**src/rtl/pattern_scheduler_if.sv**
```systemverilog
// Purpose: control/status bundle between the pattern scheduler and its drivers/consumer.
// Latency: none, wires only.
// Backpressure: none; all requests are single-cycle pulses or levels.
interface pattern_scheduler_if #(
    parameter int ID_W    = 2,
    parameter int DWELL_W = 8
);
    logic               frame_start;
    logic               next_pulse;
    logic               prev_pulse;
    logic               auto_en;
    logic [DWELL_W-1:0] dwell_frames;
    logic [ID_W-1:0]    img_id;
    logic               switch_pulse;
    logic               pending;
    logic [DWELL_W-1:0] frame_cnt;

    // Driver side: timing generator, debouncers, mode control, pattern generator.
    modport master (
        output frame_start,
        output next_pulse,
        output prev_pulse,
        output auto_en,
        output dwell_frames,
        input  img_id,
        input  switch_pulse,
        input  pending,
        input  frame_cnt
    );

    // Scheduler side.
    modport slave (
        input  frame_start,
        input  next_pulse,
        input  prev_pulse,
        input  auto_en,
        input  dwell_frames,
        output img_id,
        output switch_pulse,
        output pending,
        output frame_cnt
    );
endinterface

```
**src/rtl/pattern_scheduler.sv**
```systemverilog
// Purpose: picks the image ID shown by the pattern generator; manual next/prev or timed auto-cycle.
// Latency: img_id updates at the edge ending the frame_start cycle; switch_pulse follows for one cycle.
// Backpressure: none; requests are latched (one per frame, last wins) and never stall the source.
module pattern_scheduler #(
    parameter int NUM_IMG = 4,
    parameter int ID_W    = 2,
    parameter int DWELL_W = 8
) (
    input logic                pclk,
    input logic                rst_n,
    pattern_scheduler_if.slave sch
);

    typedef enum logic {
        ST_MANUAL = 1'b0,
        ST_AUTO   = 1'b1
    } state_t;

    localparam logic [ID_W-1:0]    LAST_ID = ID_W'(NUM_IMG - 1);
    localparam logic [DWELL_W-1:0] CNT_MAX = '1;

    state_t             state_q, state_d;
    logic               pending_q, pending_d;
    logic               dir_q, dir_d;          // 1 = step +1, 0 = step -1
    logic [ID_W-1:0]    img_q, img_d;
    logic               sw_q, sw_d;
    logic [DWELL_W-1:0] cnt_q, cnt_d;

    logic               req_next;
    logic               req_prev;
    logic               req_any;
    logic               pend_eff;
    logic               dir_eff;
    logic               entering_auto;
    logic [DWELL_W-1:0] cnt_base;
    logic [DWELL_W-1:0] dwell_eff;
    logic               dwell_hit;
    logic [ID_W-1:0]    id_inc;
    logic [ID_W-1:0]    id_dec;

    // Request decode, modulo stepping and dwell comparison.
    always_comb begin
        req_next      = sch.next_pulse & ~sch.prev_pulse;
        req_prev      = sch.prev_pulse & ~sch.next_pulse;
        req_any       = req_next | req_prev;
        // A request arriving in the boundary cycle is honoured at that boundary.
        pend_eff      = pending_q | req_any;
        dir_eff       = req_any ? req_next : dir_q;
        entering_auto = (state_q == ST_MANUAL) && sch.auto_en;
        // Entering AUTO restarts the count, so the boundary sees a zero count.
        cnt_base      = entering_auto ? '0 : cnt_q;
        dwell_eff     = (sch.dwell_frames == '0) ? DWELL_W'(1) : sch.dwell_frames;
        dwell_hit     = (({1'b0, cnt_base} + (DWELL_W+1)'(1)) >= {1'b0, dwell_eff});
        id_inc        = (img_q == LAST_ID) ? '0 : img_q + ID_W'(1);
        id_dec        = (img_q == '0) ? LAST_ID : img_q - ID_W'(1);
    end

    // Next-state: mode follows auto_en; frame boundary applies manual step, auto step or count.
    always_comb begin
        state_d   = sch.auto_en ? ST_AUTO : ST_MANUAL;
        pending_d = pend_eff;
        dir_d     = dir_eff;
        img_d     = img_q;
        cnt_d     = cnt_base;
        sw_d      = 1'b0;

        if (sch.frame_start) begin
            if (pend_eff) begin
                img_d     = dir_eff ? id_inc : id_dec;
                pending_d = 1'b0;
                cnt_d     = '0;
            end else if ((state_d == ST_AUTO) && dwell_hit) begin
                img_d = id_inc;
                cnt_d = '0;
            end else begin
                cnt_d = (cnt_base == CNT_MAX) ? CNT_MAX : cnt_base + DWELL_W'(1);
            end
            // Pulse only on a real change; a single-image build never pulses.
            sw_d = (img_d != img_q);
        end
    end

    // State and output registers with synchronous reset.
    always_ff @(posedge pclk) begin
        if (!rst_n) begin
            state_q   <= ST_MANUAL;
            pending_q <= 1'b0;
            dir_q     <= 1'b0;
            img_q     <= '0;
            sw_q      <= 1'b0;
            cnt_q     <= '0;
        end else begin
            state_q   <= state_d;
            pending_q <= pending_d;
            dir_q     <= dir_d;
            img_q     <= img_d;
            sw_q      <= sw_d;
            cnt_q     <= cnt_d;
        end
    end

    assign sch.img_id       = img_q;
    assign sch.switch_pulse = sw_q;
    assign sch.pending      = pending_q;
    assign sch.frame_cnt    = cnt_q;

endmodule

```
**src/flat_wrapper.sv**
```systemverilog
// flat-port wrapper written by rule: the top's interface ports become plain ports
module pattern_scheduler_flat 
#(
    parameter int NUM_IMG = 4,
    parameter int ID_W    = 2,
    parameter int DWELL_W = 8
)
  (pclk, rst_n, sch_frame_start, sch_next_pulse, sch_prev_pulse, sch_auto_en, sch_dwell_frames, sch_img_id, sch_switch_pulse, sch_pending, sch_frame_cnt);
  pattern_scheduler_if #(.ID_W(ID_W), .DWELL_W(DWELL_W)) sch_i ();
  input logic pclk;
  input logic rst_n;
  input wire logic [$bits(sch_i.frame_start)-1:0] sch_frame_start;
  input wire logic [$bits(sch_i.next_pulse)-1:0] sch_next_pulse;
  input wire logic [$bits(sch_i.prev_pulse)-1:0] sch_prev_pulse;
  input wire logic [$bits(sch_i.auto_en)-1:0] sch_auto_en;
  input wire logic [$bits(sch_i.dwell_frames)-1:0] sch_dwell_frames;
  output wire logic [$bits(sch_i.img_id)-1:0] sch_img_id;
  output wire logic [$bits(sch_i.switch_pulse)-1:0] sch_switch_pulse;
  output wire logic [$bits(sch_i.pending)-1:0] sch_pending;
  output wire logic [$bits(sch_i.frame_cnt)-1:0] sch_frame_cnt;
  assign sch_i.frame_start = sch_frame_start;
  assign sch_i.next_pulse = sch_next_pulse;
  assign sch_i.prev_pulse = sch_prev_pulse;
  assign sch_i.auto_en = sch_auto_en;
  assign sch_i.dwell_frames = sch_dwell_frames;
  assign sch_img_id = sch_i.img_id;
  assign sch_switch_pulse = sch_i.switch_pulse;
  assign sch_pending = sch_i.pending;
  assign sch_frame_cnt = sch_i.frame_cnt;
  pattern_scheduler #(.NUM_IMG(NUM_IMG), .ID_W(ID_W), .DWELL_W(DWELL_W)) u_core (.pclk(pclk), .rst_n(rst_n), .sch(sch_i));
endmodule
```
**config.mk**
```make
export PLATFORM = ihp-sg13g2
export DESIGN_NAME = pattern_scheduler_flat
export DESIGN_NICKNAME = d
export VERILOG_FILES = /design/src/rtl/pattern_scheduler_if.sv /design/src/rtl/pattern_scheduler.sv /design/src/flat_wrapper.sv
export SDC_FILE = /design/constraint.sdc
export NUM_CORES = 1
export LEC_CHECK = 0
export BUFFER_PORTS_ARGS = -buffer_cell sg13g2_buf_2
export CAP_MARGIN = 10
export CORE_MARGIN = 25
export CORE_UTILIZATION = 39
export DETAILED_ROUTE_END_ITERATION = 10
export GPL_ROUTABILITY_DRIVEN = 0
export PLACE_DENSITY = 0.7
export SLEW_MARGIN = 20
export SYNTH_ARGS = -nofsm -noshare
export SYNTH_HDL_FRONTEND = slang
export SYNTH_SLANG_ARGS = --single-unit
```
**constraint.sdc**
```tcl
create_clock -name pclk -period 1.4 [get_ports pclk]
set_input_delay 0 -clock pclk [delete_from_list [all_inputs] [get_ports pclk]]
set_output_delay 0 -clock pclk [all_outputs]
set_load 0.005 [all_outputs]
```
==> parameters.txt, run 1 <==
Parameter                              Value

Pwr
  Worst VDD drop ... 3.14 mV
  Leakage component of the power ... 157 nW
  Pwr/cell area ... 290 nW/um2

Outcome
  Outcome ... finished, violations left
  Violated checks ... setup timing

Synth
  Area share of and/or/nand/nor cells after synthesis ... 37.7%
  Syn Std Cell Area ... 2210 um2
  Post-synthesis mux area share ... 1.64%
  Average footprint of a synthesized cell ... 12.9 um2
  Area fraction in compound gates after synthesis ... 20.7%
  Main combinational cell family by area after synthesis ... simple AND/OR/NAND/NOR gates
  Syn Inst Count ... 172
  Number of flip-flops and latches in the synthesized netlist ... 14
  Xor/xnor share of the synthesized area ... 0.656%
  Yosys warns ... 1
  Count of cell types in the netlist ... 29
  Register area share after synthesis ... 31.0%

Layout
  Final net count ... 277
  Finished Cell Area ... 3030 um2
  Diodes inserted ... 0
  Layout overhead on the synthesized area ... 36.8%
  Proportion of layout cells with a drive suffix above 1 ... 24.8%
  Final cell count without fillers ... 262
  Commonest cells after routing, fill and taps aside ... buf_1 (41), buf_2 (36), o21ai_1 (22)
  Filler cells ... 318
  Most common library cell in the layout ignoring fill and taps ... buf_1

Clocking
  Htree depth ... 1
  Clock latency of the later-clocked register in the worst-skew pair ... 0.18 ns
  Root buf cell ... buf_4
  Clock tree from TritonCTS ... built
  Clock transition time at the flip-flop clock pins of the worst setup and hold paths ... 0.05 ns
  Clock Path Buffers ... 2
  Total clock sinks ... 14
  Number of buffers created by CTS ... 3

Critical path
  Worst EP arrival ... 1.53 ns
  Highest fanout seen on the critical path ... 5
  Reg2Reg Setup Slack ... -0.06 ns
  Worst Path Required ... 1.47 ns
  R2R cell count ... 11
  CP endpoint kind ... flip-flop
  Worst setup path class ... reg -> reg
  CP startpoint kind ... flip-flop

Timing
  Max-slew violation count ... 0
  Relative slew slack ... 92.5%
  Setup Skew ... 0.00413 ns
  Min Tclk post-route ... 1.46 ns
  Endpoints failing setup ... 8
  Worst Max-Slew Pin Slew ... 0.188 ns
  Count of final hold-check violations ... 0
  Worst Setup Slack, final ... -0.0580 ns
  Unrepaired setup endpoints after global routing ... yes
  Max-fanout violation count ... 0
  Crit share post-route ... 104%
  Fmax achieved ... 686 MHz

Min path
  Hold Crit Class ... in -> reg
  Worst hold path stage count ... 2

Die
  Starting density of the core ... 41.4%
  Vertical die dimension ... 125 um
  Core box area ... 5340 um2
  Boundary pin count ... 26
  Number of rows in the core area ... 19
  Area of the die ... 15700 um2
  Tapcells ... 0
  Horizontal die dimension ... 125 um

Routing
  Detailed-route wire length ... 5080 um
  Number of DRC markers in iteration 0 ... 78
  Number of design rule violations left after detail routing ... 0
  Metal3 WL post-DR ... 2090 um
  Number of vias per cell after detailed routing ... 5.52
  Metal4 Wirelength ... 170 um
  Antenna viol nets, final ... 0
  Count of vias placed by the detailed router ... 1447
  Pre-antenna DRT Iters ... 4
  Wirelength per Cell ... 19.4 um
  Metal2 wire length ... 2820 um

Global routing
  Pin count of the biggest net entering global routing ... 9
  Wire length of the first global-routing pass ... 8480 um
  Global Route Usage Sum ... 4.57%
  Via count of the first global-routing pass ... 1475
  Remaining Overflow, GRT ... 0
  Antenna violations before repair ... 0

Run
  # Max-Cap Violations ... 0

Placement
  Count of buffers from port buffering ... 25
  Total placed cells including tap cells ... 247
  Post-place setup slack ... -0.0876 ns
  Area after detailed placement ... 2790 um2
  Placed wire-length estimate ... 4120 um
per-stage QoR:
stage | TNS, ns | util, % | hold WS (ns) | total power [mW]
floorplan | -0.0942 | - | 0.0855 | 0.645
global placement | -0.377 | 52.2 | 0.213 | 0.698
detailed placement | -0.468 | 52.2 | 0.210 | 0.699
CTS | -0.0648 | 55.3 | 0.0149 | 0.875
global route | -1.60 | 56.6 | 0.0167 | 0.919
finish | -0.241 | 56.6 | 0.0197 | 0.878
kinds of logic after synthesis:
logic type / Yosys count
other: 1
XOR/XNOR: 1
multiplexers: 2
AO/OA/AOI/OAI: 45
AND/OR/NAND/NOR: 91
flip-flops: 14
buffers and inverters: 18
sequential cells by signal, indices dropped and copies added (netlist names):
name                     flops
u_core.dir_q                 1
u_core.sch.switch_pulse      1
u_core.state_q               1
u_core.sch.pending           1
u_core.sch.frame_cnt         8
u_core.sch.img_id            2
power breakdown:
group | internal (mW) | switching, mW
registers | 0.556 | 0.00817
clock network | 0.0872 | 0.0844
logic | 0.0687 | 0.0735
total | 0.712 | 0.166
worst max-delay path: stages (launching register included):
cell      delay [ns]
dfrbpq_2        0.21
buf_2           0.08
nand3_1         0.05
buf_4           0.10
nor2_2          0.04
nor4_2          0.18
o21ai_1         0.10
o21ai_1         0.15
a21oi_2         0.11
buf_1           0.09
nor2_2          0.07
mux2_1          0.17
synthesized netlist by cell type (all sizes together):
library cell,count,share of area (%)
a21o,3,1.7
a21oi,12,5.2
a221oi,5,3.3
a22oi,3,1.5
and2,11,4.5
and3,2,1.1
and4,2,1.3
buf,8,5.5
dfrbpq,14,31
inv,10,2.5
mux2,2,1.6
nand2,13,4.3
nand2b,5,2.1
nand3,9,3.7
nand3b,1,0.57
nand4,8,3.9
nor2,13,4.4
nor2b,13,5.3
nor3,9,3.7
nor4,3,2.0
o21ai,22,9.0
or2,2,0.82
tiehi,1,0.33
xnor2,1,0.66
final timing paths:
path	end	start
hold reg to reg	u_core.dir_q$_SDFF_PN0_	u_core.dir_q$_SDFF_PN0_
setup reg to reg	u_core.sch.img_id[0]$_SDFFE_PN0P_	u_core.sch.frame_cnt[2]$_SDFF_PN0_
hold / removal	u_core.state_q$_SDFF_PN0_	rst_n
setup / recovery	u_core.sch.img_id[0]$_SDFFE_PN0P_	u_core.sch.frame_cnt[2]$_SDFF_PN0_
layer usage:
metal	share of wire, %	vias to the layer above	global-route usage [%]
Metal1	-	787	-
Metal2	56	627	11.9
Metal3	41	33	6.99
Metal4	3.3	0	0
Metal5	0	-	0
repair_timing:
| item | 4_1_cts | 5_1_grt |
|---|---|---|
| hold endpoints to repair | 0 | 0 |
| gates resized for setup | 13 | 10 |
| gates cloned | 0 | 0 |
| pin swaps | 20 | 10 |
| setup buffers | 8 | 4 |
| hold buffers | 0 | 0 |
| endpoints found under the setup margin | 11 | 11 |
cell type report:
cell class                 instances  area [um2]  area share [%]
sequential                        14         695            23.0
inverter                          10        54.4            1.80
timing repair buffer              81         717            23.7
tie                               14         102            3.36
multi-input combinational        139        1410            46.5
clock buffer                       4        50.8            1.68
Note: power is estimated with default switching activity, not from simulation.
==> run 2: changes to the inputs <==
--- a/config.mk
+++ b/config.mk
@@ -7,12 +7,12 @@
 export LEC_CHECK = 0
 export BUFFER_PORTS_ARGS = -buffer_cell sg13g2_buf_2
 export CAP_MARGIN = 10
-export CORE_MARGIN = 25
 export CORE_UTILIZATION = 39
 export DETAILED_ROUTE_END_ITERATION = 10
 export GPL_ROUTABILITY_DRIVEN = 0
-export PLACE_DENSITY = 0.7
+export PLACE_DENSITY = 0.68
 export SLEW_MARGIN = 20
 export SYNTH_ARGS = -nofsm -noshare
 export SYNTH_HDL_FRONTEND = slang
 export SYNTH_SLANG_ARGS = --single-unit
+export TNS_END_PERCENT = 5
==> constraint.sdc (replaced) <==
create_clock -name pclk -period 1.5 [get_ports pclk]
set_input_delay 0 -clock pclk [delete_from_list [all_inputs] [get_ports pclk]]
set_output_delay 0 -clock pclk [all_outputs]
set_load 0.005 [all_outputs]
==> parameters.txt, run 2 (synthesized netlist as in run 1, its figures left out) <==
Parameter                              Value

Pwr
  Pwr/cell area ... 288 nW/um2 (was 290 nW/um2)
  Total power draw ... 0.792 mW (was 0.878 mW)
  Leakage component of the power ... 172 nW (was 157 nW)
  Worst VDD drop ... 5.21 mV (was 3.14 mV)

Routing
  Antenna viol nets, final ... 0 (unchanged)
  Number of DRC markers in iteration 0 ... 73 (was 78)
  Wirelength per Cell ... 20.3 um (was 19.4 um)
  Number of design rule violations left after detail routing ... 0 (unchanged)
  Count of vias placed by the detailed router ... 1351 (was 1447)
  Pre-antenna DRT Iters ... 4 (unchanged)
  Number of vias per cell after detailed routing ... 5.63 (was 5.52)
  Detailed-route wire length ... 4880 um (was 5080 um)

Critical path
  Highest fanout seen on the critical path ... 3 (was 5)
  CP startpoint kind ... flip-flop (unchanged)
  CP endpoint kind ... flip-flop (unchanged)
  Worst setup path class ... reg -> reg (unchanged)
  Worst EP arrival ... 1.60 ns (was 1.53 ns)
  Worst Path Required ... 1.52 ns (was 1.47 ns)

Clocking
  Clock transition time at the flip-flop clock pins of the worst setup and hold paths ... 0.05 ns (about the same)
  Clock Path Buffers ... 2 (unchanged)
  Clock tree from TritonCTS ... built (unchanged)
  Number of buffers created by CTS ... 3 (unchanged)
  # hold bufs at CTS ... 0 (unchanged)
  Clock latency of the later-clocked register in the worst-skew pair ... 0.18 ns (about the same)
  Total clock sinks ... 14 (unchanged)
  Root buf cell ... buf_4 (unchanged)
  Htree depth ... 1 (unchanged)

Die
  Boundary pin count ... 26 (unchanged)
  Vertical die dimension ... 110 um (was 125 um)
  Tapcells ... 0 (unchanged)
  Area of the die ... 12200 um2 (was 15700 um2)
  Number of rows in the core area ... 19 (unchanged)
  Horizontal die dimension ... 110 um (was 125 um)
  Starting density of the core ... 41.1% (was 41.4%)
  Core box area ... 5380 um2 (was 5340 um2)

Timing
  Min Tclk post-route ... 1.57 ns (was 1.46 ns)
  Max-slew violation count ... 0 (unchanged)
  Count of final hold-check violations ... 0 (unchanged)
  Unrepaired setup endpoints after global routing ... yes (unchanged)
  Worst Max-Slew Pin Slew ... 0.234 ns (was 0.188 ns)
  Relative slew slack ... 90.7% (was 92.5%)
  Setup Skew ... 0.00491 ns (was 0.00413 ns)
  Crit share post-route ... 105% (was 104%)
  Fmax achieved ... 635 MHz (was 686 MHz)
  Max-fanout violation count ... 0 (unchanged)
  Worst Setup Slack, final ... -0.0736 ns (was -0.0580 ns)
  Endpoints failing setup ... 8 (unchanged)

Layout
  Proportion of layout cells with a drive suffix above 1 ... 17.9% (was 24.8%)
  Most common library cell in the layout ignoring fill and taps ... buf_2 (was buf_1)
  Number of flip-flops under the largest register name ... 8 (unchanged)
  Layout overhead on the synthesized area ... 24.2% (was 36.8%)
  Final net count ... 256 (was 277)
  Commonest cells after routing, fill and taps aside ... buf_2 (31), buf_1 (28), o21ai_1 (22) (was buf_1 (41), buf_2 (36), o21ai_1 (22))
  Diodes inserted ... 0 (unchanged)
  Filler cells ... 336 (was 318)

Global routing
  Pin count of the biggest net entering global routing ... 9 (unchanged)
  Global Route Usage Sum ... 5.67% (was 4.57%)
  Remaining Overflow, GRT ... 0 (unchanged)
  Via count of the first global-routing pass ... 1367 (was 1475)
  Antenna violations before repair ... 0 (unchanged)
  Wire length of the first global-routing pass ... 7960 um (was 8480 um)

Outcome
  Violated checks ... setup timing (unchanged)
  Outcome ... finished, violations left (unchanged)

Min path
  Hold Crit Class ... in -> reg (unchanged)

Placement
  Post-place setup slack ... -0.115 ns (was -0.0876 ns)
  Count of buffers from port buffering ... 25 (unchanged)
  Placed wire-length estimate ... 4010 um (was 4120 um)

Run
  # Max-Cap Violations ... 0 (unchanged)
-- run 2: cell types whose count changed in the layout (fill, tap and decap cells not counted), sizes merged --
cell and delta:
buf -22
-- run 2: metal layers --
layer	wire length, um	vias to the layer above	track usage [%]	share of wire [%]
Metal2	2770	586	14.6	57
Metal1	-	748	-	-
Metal4	55	0	0	1.1
Metal5	0	-	0	0
Metal3	2050	17	8.84	42
-- run 2: path summary, 6_finish.rpt --
kind	slack [ns]	to	depth (start not counted)	startpoint
max	-0.07	u_core.sch.img_id[1]$_SDFFE_PN0P_	9	u_core.sch.frame_cnt[0]$_SDFF_PN0_
max reg2reg	-0.07	u_core.sch.img_id[1]$_SDFFE_PN0P_	9	u_core.sch.frame_cnt[0]$_SDFF_PN0_
min	0.009	u_core.state_q$_SDFF_PN0_	2	sch_auto_en
min reg2reg	0.40	u_core.sch.frame_cnt[7]$_SDFF_PN0_	3	u_core.sch.frame_cnt[7]$_SDFF_PN0_
-- run 2: area by class of cell --
type	count	area (um2)	area share (%)
clock buffers	3	43.5	1.59
flip-flops and latches	14	691	25.2
inverters	10	54.4	1.98
tie cells	14	102	3.70
repair buffers	60	508	18.5
multi-input cells	139	1350	49.1
-- run 2: repair_timing --
item	CTS	global route
setup buffers	4	0
pin swaps	10	6
gates resized for setup	5	2
endpoints found under the setup margin	9	11
-- run 2: power by group --
group | internal, mW | switching [mW]
Sequential | 0.519 | 0.00689
Clock | 0.0739 | 0.0759
Combinational | 0.0502 | 0.0657
Total | 0.643 | 0.148
-- run 2: stage by stage --
stage	cell area (um2)	std cells	utilization [%]	hold slack (ns)	setup TNS (ns)
floorplan	2310	185	-	0.0855	0
global placement	2660	233	49.4	0.191	-0.147
detailed placement	2660	233	49.4	0.195	-0.326
CTS	2740	240	51.0	0.000437	-0.111
global route	2750	240	51.1	0.00150	-1.63
finish	2750	240	51.1	0.00873	-0.211
-- run 2: critical path, stage by stage, from the launching register on --
cell and delay (ns):
dfrbpq_2 0.20, buf_2 0.09, and2_1 0.12, a221oi_1 0.09, nor4_1 0.25, o21ai_1 0.12, o21ai_1 0.17, nand2_1 0.11
mux2_1 0.14, a221oi_1 0.15
==> run 3: changes to the inputs <==
--- a/config.mk
+++ b/config.mk
@@ -7,6 +7,7 @@
 export LEC_CHECK = 0
 export BUFFER_PORTS_ARGS = -buffer_cell sg13g2_buf_2
 export CAP_MARGIN = 10
+export CORE_MARGIN = 22
 export CORE_UTILIZATION = 39
 export DETAILED_ROUTE_END_ITERATION = 10
 export GPL_ROUTABILITY_DRIVEN = 0
==> parameters.txt, run 3 (synthesized netlist as in run 1, its figures left out) <==
Parameter                              Value

Outcome
  Outcome ... finished, violations left (unchanged)
  Violated checks ... setup timing (unchanged)

Clocking
  Root buf cell ... buf_4 (unchanged)
  Clock transition time at the flip-flop clock pins of the worst setup and hold paths ... 0.05 ns (about the same)
  Htree depth ... 1 (unchanged)
  Total clock sinks ... 14 (unchanged)
  Clock latency of the later-clocked register in the worst-skew pair ... 0.17 ns (was 0.18 ns)
  Number of buffers created by CTS ... 3 (unchanged)
  Clock Path Buffers ... 2 (unchanged)
  Clock tree from TritonCTS ... built (unchanged)

Pwr
  Part of the power in combinational logic ... 15.5% (was 14.6%)
  Internal portion of total power ... 0.647 mW (was 0.643 mW)
  Pwr/cell area ... 275 nW/um2 (was 288 nW/um2)
  Net switching power figure ... 0.149 mW (was 0.148 mW)
  Leakage component of the power ... 164 nW (was 172 nW)
  Share of total power consumed by net switching ... 18.7% (about the same)
  Power share of the sequential group ... 66.2% (was 66.4%)
  Worst VDD drop ... 2.33 mV (was 5.21 mV)
  Clk network pwr share ... 18.4% (was 18.9%)

Critical path
  CP startpoint kind ... flip-flop (unchanged)
  Worst EP arrival ... 1.62 ns (was 1.60 ns)
  Reg-to-Reg Start ... u_core.sch.frame_cnt[0]$_SDFF_PN0_ (unchanged)
  R2r endpoint ... u_core.sch.frame_cnt[3]$_SDFF_PN0_ (was u_core.sch.img_id[1]$_SDFFE_PN0P_)
  Worst setup path class ... reg -> reg (unchanged)
  R2R cell count ... 18 (was 9)
  First element of the critical path ... u_core.sch.frame_cnt[0]$_SDFF_PN0_ (unchanged)
  CP endpoint kind ... flip-flop (unchanged)
  Reg2Reg Setup Slack ... -0.07 ns (about the same)
  Worst Path Required ... 1.55 ns (was 1.52 ns)
  Highest fanout seen on the critical path ... 4 (was 3)

Layout
  Final cell count without fillers ... 254 (was 240)
  Combined area of the multi-input logic cells ... 1380 um2 (was 1350 um2)
  Filler cells ... 346 (was 336)
  Finished Cell Area ... 2890 um2 (was 2750 um2)
  Proportion of layout cells with a drive suffix above 1 ... 19.7% (was 17.9%)
  Diodes inserted ... 0 (unchanged)
  Layout overhead on the synthesized area ... 30.8% (was 24.2%)
  Most common library cell in the layout ignoring fill and taps ... buf_1 (was buf_2)
  Commonest cells after routing, fill and taps aside ... buf_1 (42), buf_2 (30), o21ai_1 (22) (was buf_2 (31), buf_1 (28), o21ai_1 (22))
  Number of flip-flops under the largest register name ... 8 (unchanged)
  Final net count ... 270 (was 256)
  Post-route core utilization ... 53.8% (was 51.1%)
  Reg area ... 693 um2 (was 691 um2)

Timing
  Sum of negative setup slack ... -0.292 ns (was -0.211 ns)
  Unrepaired setup endpoints after global routing ... yes (unchanged)
  Fmax achieved ... 637 MHz (was 635 MHz)
  Max-slew violation count ... 0 (unchanged)
  Endpoints failing setup ... 9 (was 8)
  Min Tclk post-route ... 1.57 ns (about the same)
  Relative slew slack ... 92.8% (was 90.7%)
  Setup Skew ... 0.000587 ns (was 0.00491 ns)
  Crit share post-route ... 105% (about the same)
  Count of final hold-check violations ... 0 (unchanged)
  Max-fanout violation count ... 0 (unchanged)
  Worst Max-Slew Pin Slew ... 0.182 ns (was 0.234 ns)
  Worst Setup Slack, final ... -0.0688 ns (was -0.0736 ns)
  Worst hold slack across all endpoints ... 0.0164 ns (was 0.00873 ns)

Routing
  Number of DRC markers in iteration 0 ... 81 (was 73)
  Pre-antenna DRT Iters ... 7 (was 4)
  Antenna viol nets, final ... 0 (unchanged)
  Wirelength per Cell ... 20.7 um (was 20.3 um)
  Count of vias placed by the detailed router ... 1412 (was 1351)
  Number of design rule violations left after detail routing ... 0 (unchanged)
  Detailed-route wire length ... 5260 um (was 4880 um)
  Number of vias per cell after detailed routing ... 5.56 (was 5.63)

Die
  Area of the die ... 14200 um2 (was 12200 um2)
  Number of rows in the core area ... 19 (unchanged)
  Horizontal die dimension ... 119 um (was 110 um)
  Core box area ... 5380 um2 (unchanged)
  Boundary pin count ... 26 (unchanged)
  Tapcells ... 0 (unchanged)
  Vertical die dimension ... 119 um (was 110 um)
  Starting density of the core ... 41.1% (unchanged)

Global routing
  Wire length of the first global-routing pass ... 8480 um (was 7960 um)
  Via count of the first global-routing pass ... 1388 (was 1367)
  Global Route Usage Sum ... 5.18% (was 5.67%)
  Pin count of the biggest net entering global routing ... 9 (unchanged)
  Antenna violations before repair ... 0 (unchanged)
  Remaining Overflow, GRT ... 0 (unchanged)

Placement
  Placed wire-length estimate ... 4120 um (was 4010 um)
  Area after detailed placement ... 2660 um2 (about the same)
  Count of buffers from port buffering ... 25 (unchanged)
  Total placed cells including tap cells ... 234 (was 233)

Min path
  Worst hold path stage count ... 2 (unchanged)
  Hold Crit Class ... in -> reg (unchanged)
  Hold Startpoint ... sch_auto_en (unchanged)
  Hold worst-path end ... u_core.state_q$_SDFF_PN0_ (unchanged)

Run
  # Max-Cap Violations ... 0 (unchanged)
-- run 3: changes by cell type in the layout (fill, tap and decap cells not counted), sizes merged --
cell,delta
buf,+14
-- run 3: power groups by stage --
| stage | logic [mW] | registers [mW] | clock network, mW |
|---|---|---|---|
| after floorplan | 0.0693 | 0.532 | 0 |
| after global placement | 0.112 | 0.533 | 0 |
| after detailed placement | 0.113 | 0.533 | 0 |
| after CTS | 0.119 | 0.526 | 0.152 |
| after global routing | 0.137 | 0.527 | 0.163 |
| final | 0.123 | 0.527 | 0.146 |
-- run 3: worst max path at each step --
stage	to
6_report	u_core.sch.frame_cnt[3]$_SDFF_PN0_
5_1_grt	u_core.sch.frame_cnt[6]$_SDFF_PN0_
4_1_cts	u_core.sch.img_id[1]$_SDFFE_PN0P_
3_5_place_dp	u_core.sch.img_id[1]$_SDFFE_PN0P_
3_3_place_gp	u_core.sch.img_id[1]$_SDFFE_PN0P_
2_1_floorplan	u_core.sch.img_id[0]$_SDFFE_PN0P_
-- run 3: cell type report --
class	count	area share, %
inverter	10	1.88
multi-input combinational	139	47.9
timing repair buffer	74	21.3
sequential	14	24.0
tie	14	3.51
clock buffer	3	1.51
-- run 3: through the flow --
| stage | power [mW] | setup slack (ns) |
|---|---|---|
| 2_1_floorplan | 0.601 | 0.0265 |
| 3_5_place_dp | 0.646 | -0.109 |
| 6_report | 0.796 | -0.0688 |
| 3_3_place_gp | 0.645 | -0.118 |
| 4_1_cts | 0.797 | -0.0181 |
| 5_1_grt | 0.827 | -0.197 |
-- run 3: critical path, stage by stage, from the launching register on --
cell	delay [ns]
dfrbpq_2	0.20
buf_1	0.07
buf_1	0.07
nand3_1	0.09
buf_4	0.11
buf_1	0.07
buf_1	0.07
buf_1	0.07
buf_1	0.06
buf_1	0.06
buf_1	0.06
buf_1	0.06
buf_1	0.06
buf_1	0.06
buf_1	0.06
buf_1	0.06
nor2b_1	0.07
o21ai_1	0.09
o21ai_1	0.06
-- run 3: metal layers --
| layer | global-route usage (%) | wire length, um |
|---|---|---|
| Metal5 | 0 | 0 |
| Metal4 | 0 | 97 |
| Metal3 | 7.69 | 2140 |
| Metal2 | 13.8 | 3020 |
-- run 3: timing repair --
item	CTS	global route
pin swaps	16	6
gates resized for setup	9	6
setup buffers	17	0
cloned	0	0
hold buffers	0	0
setup endpoints to repair	10	11
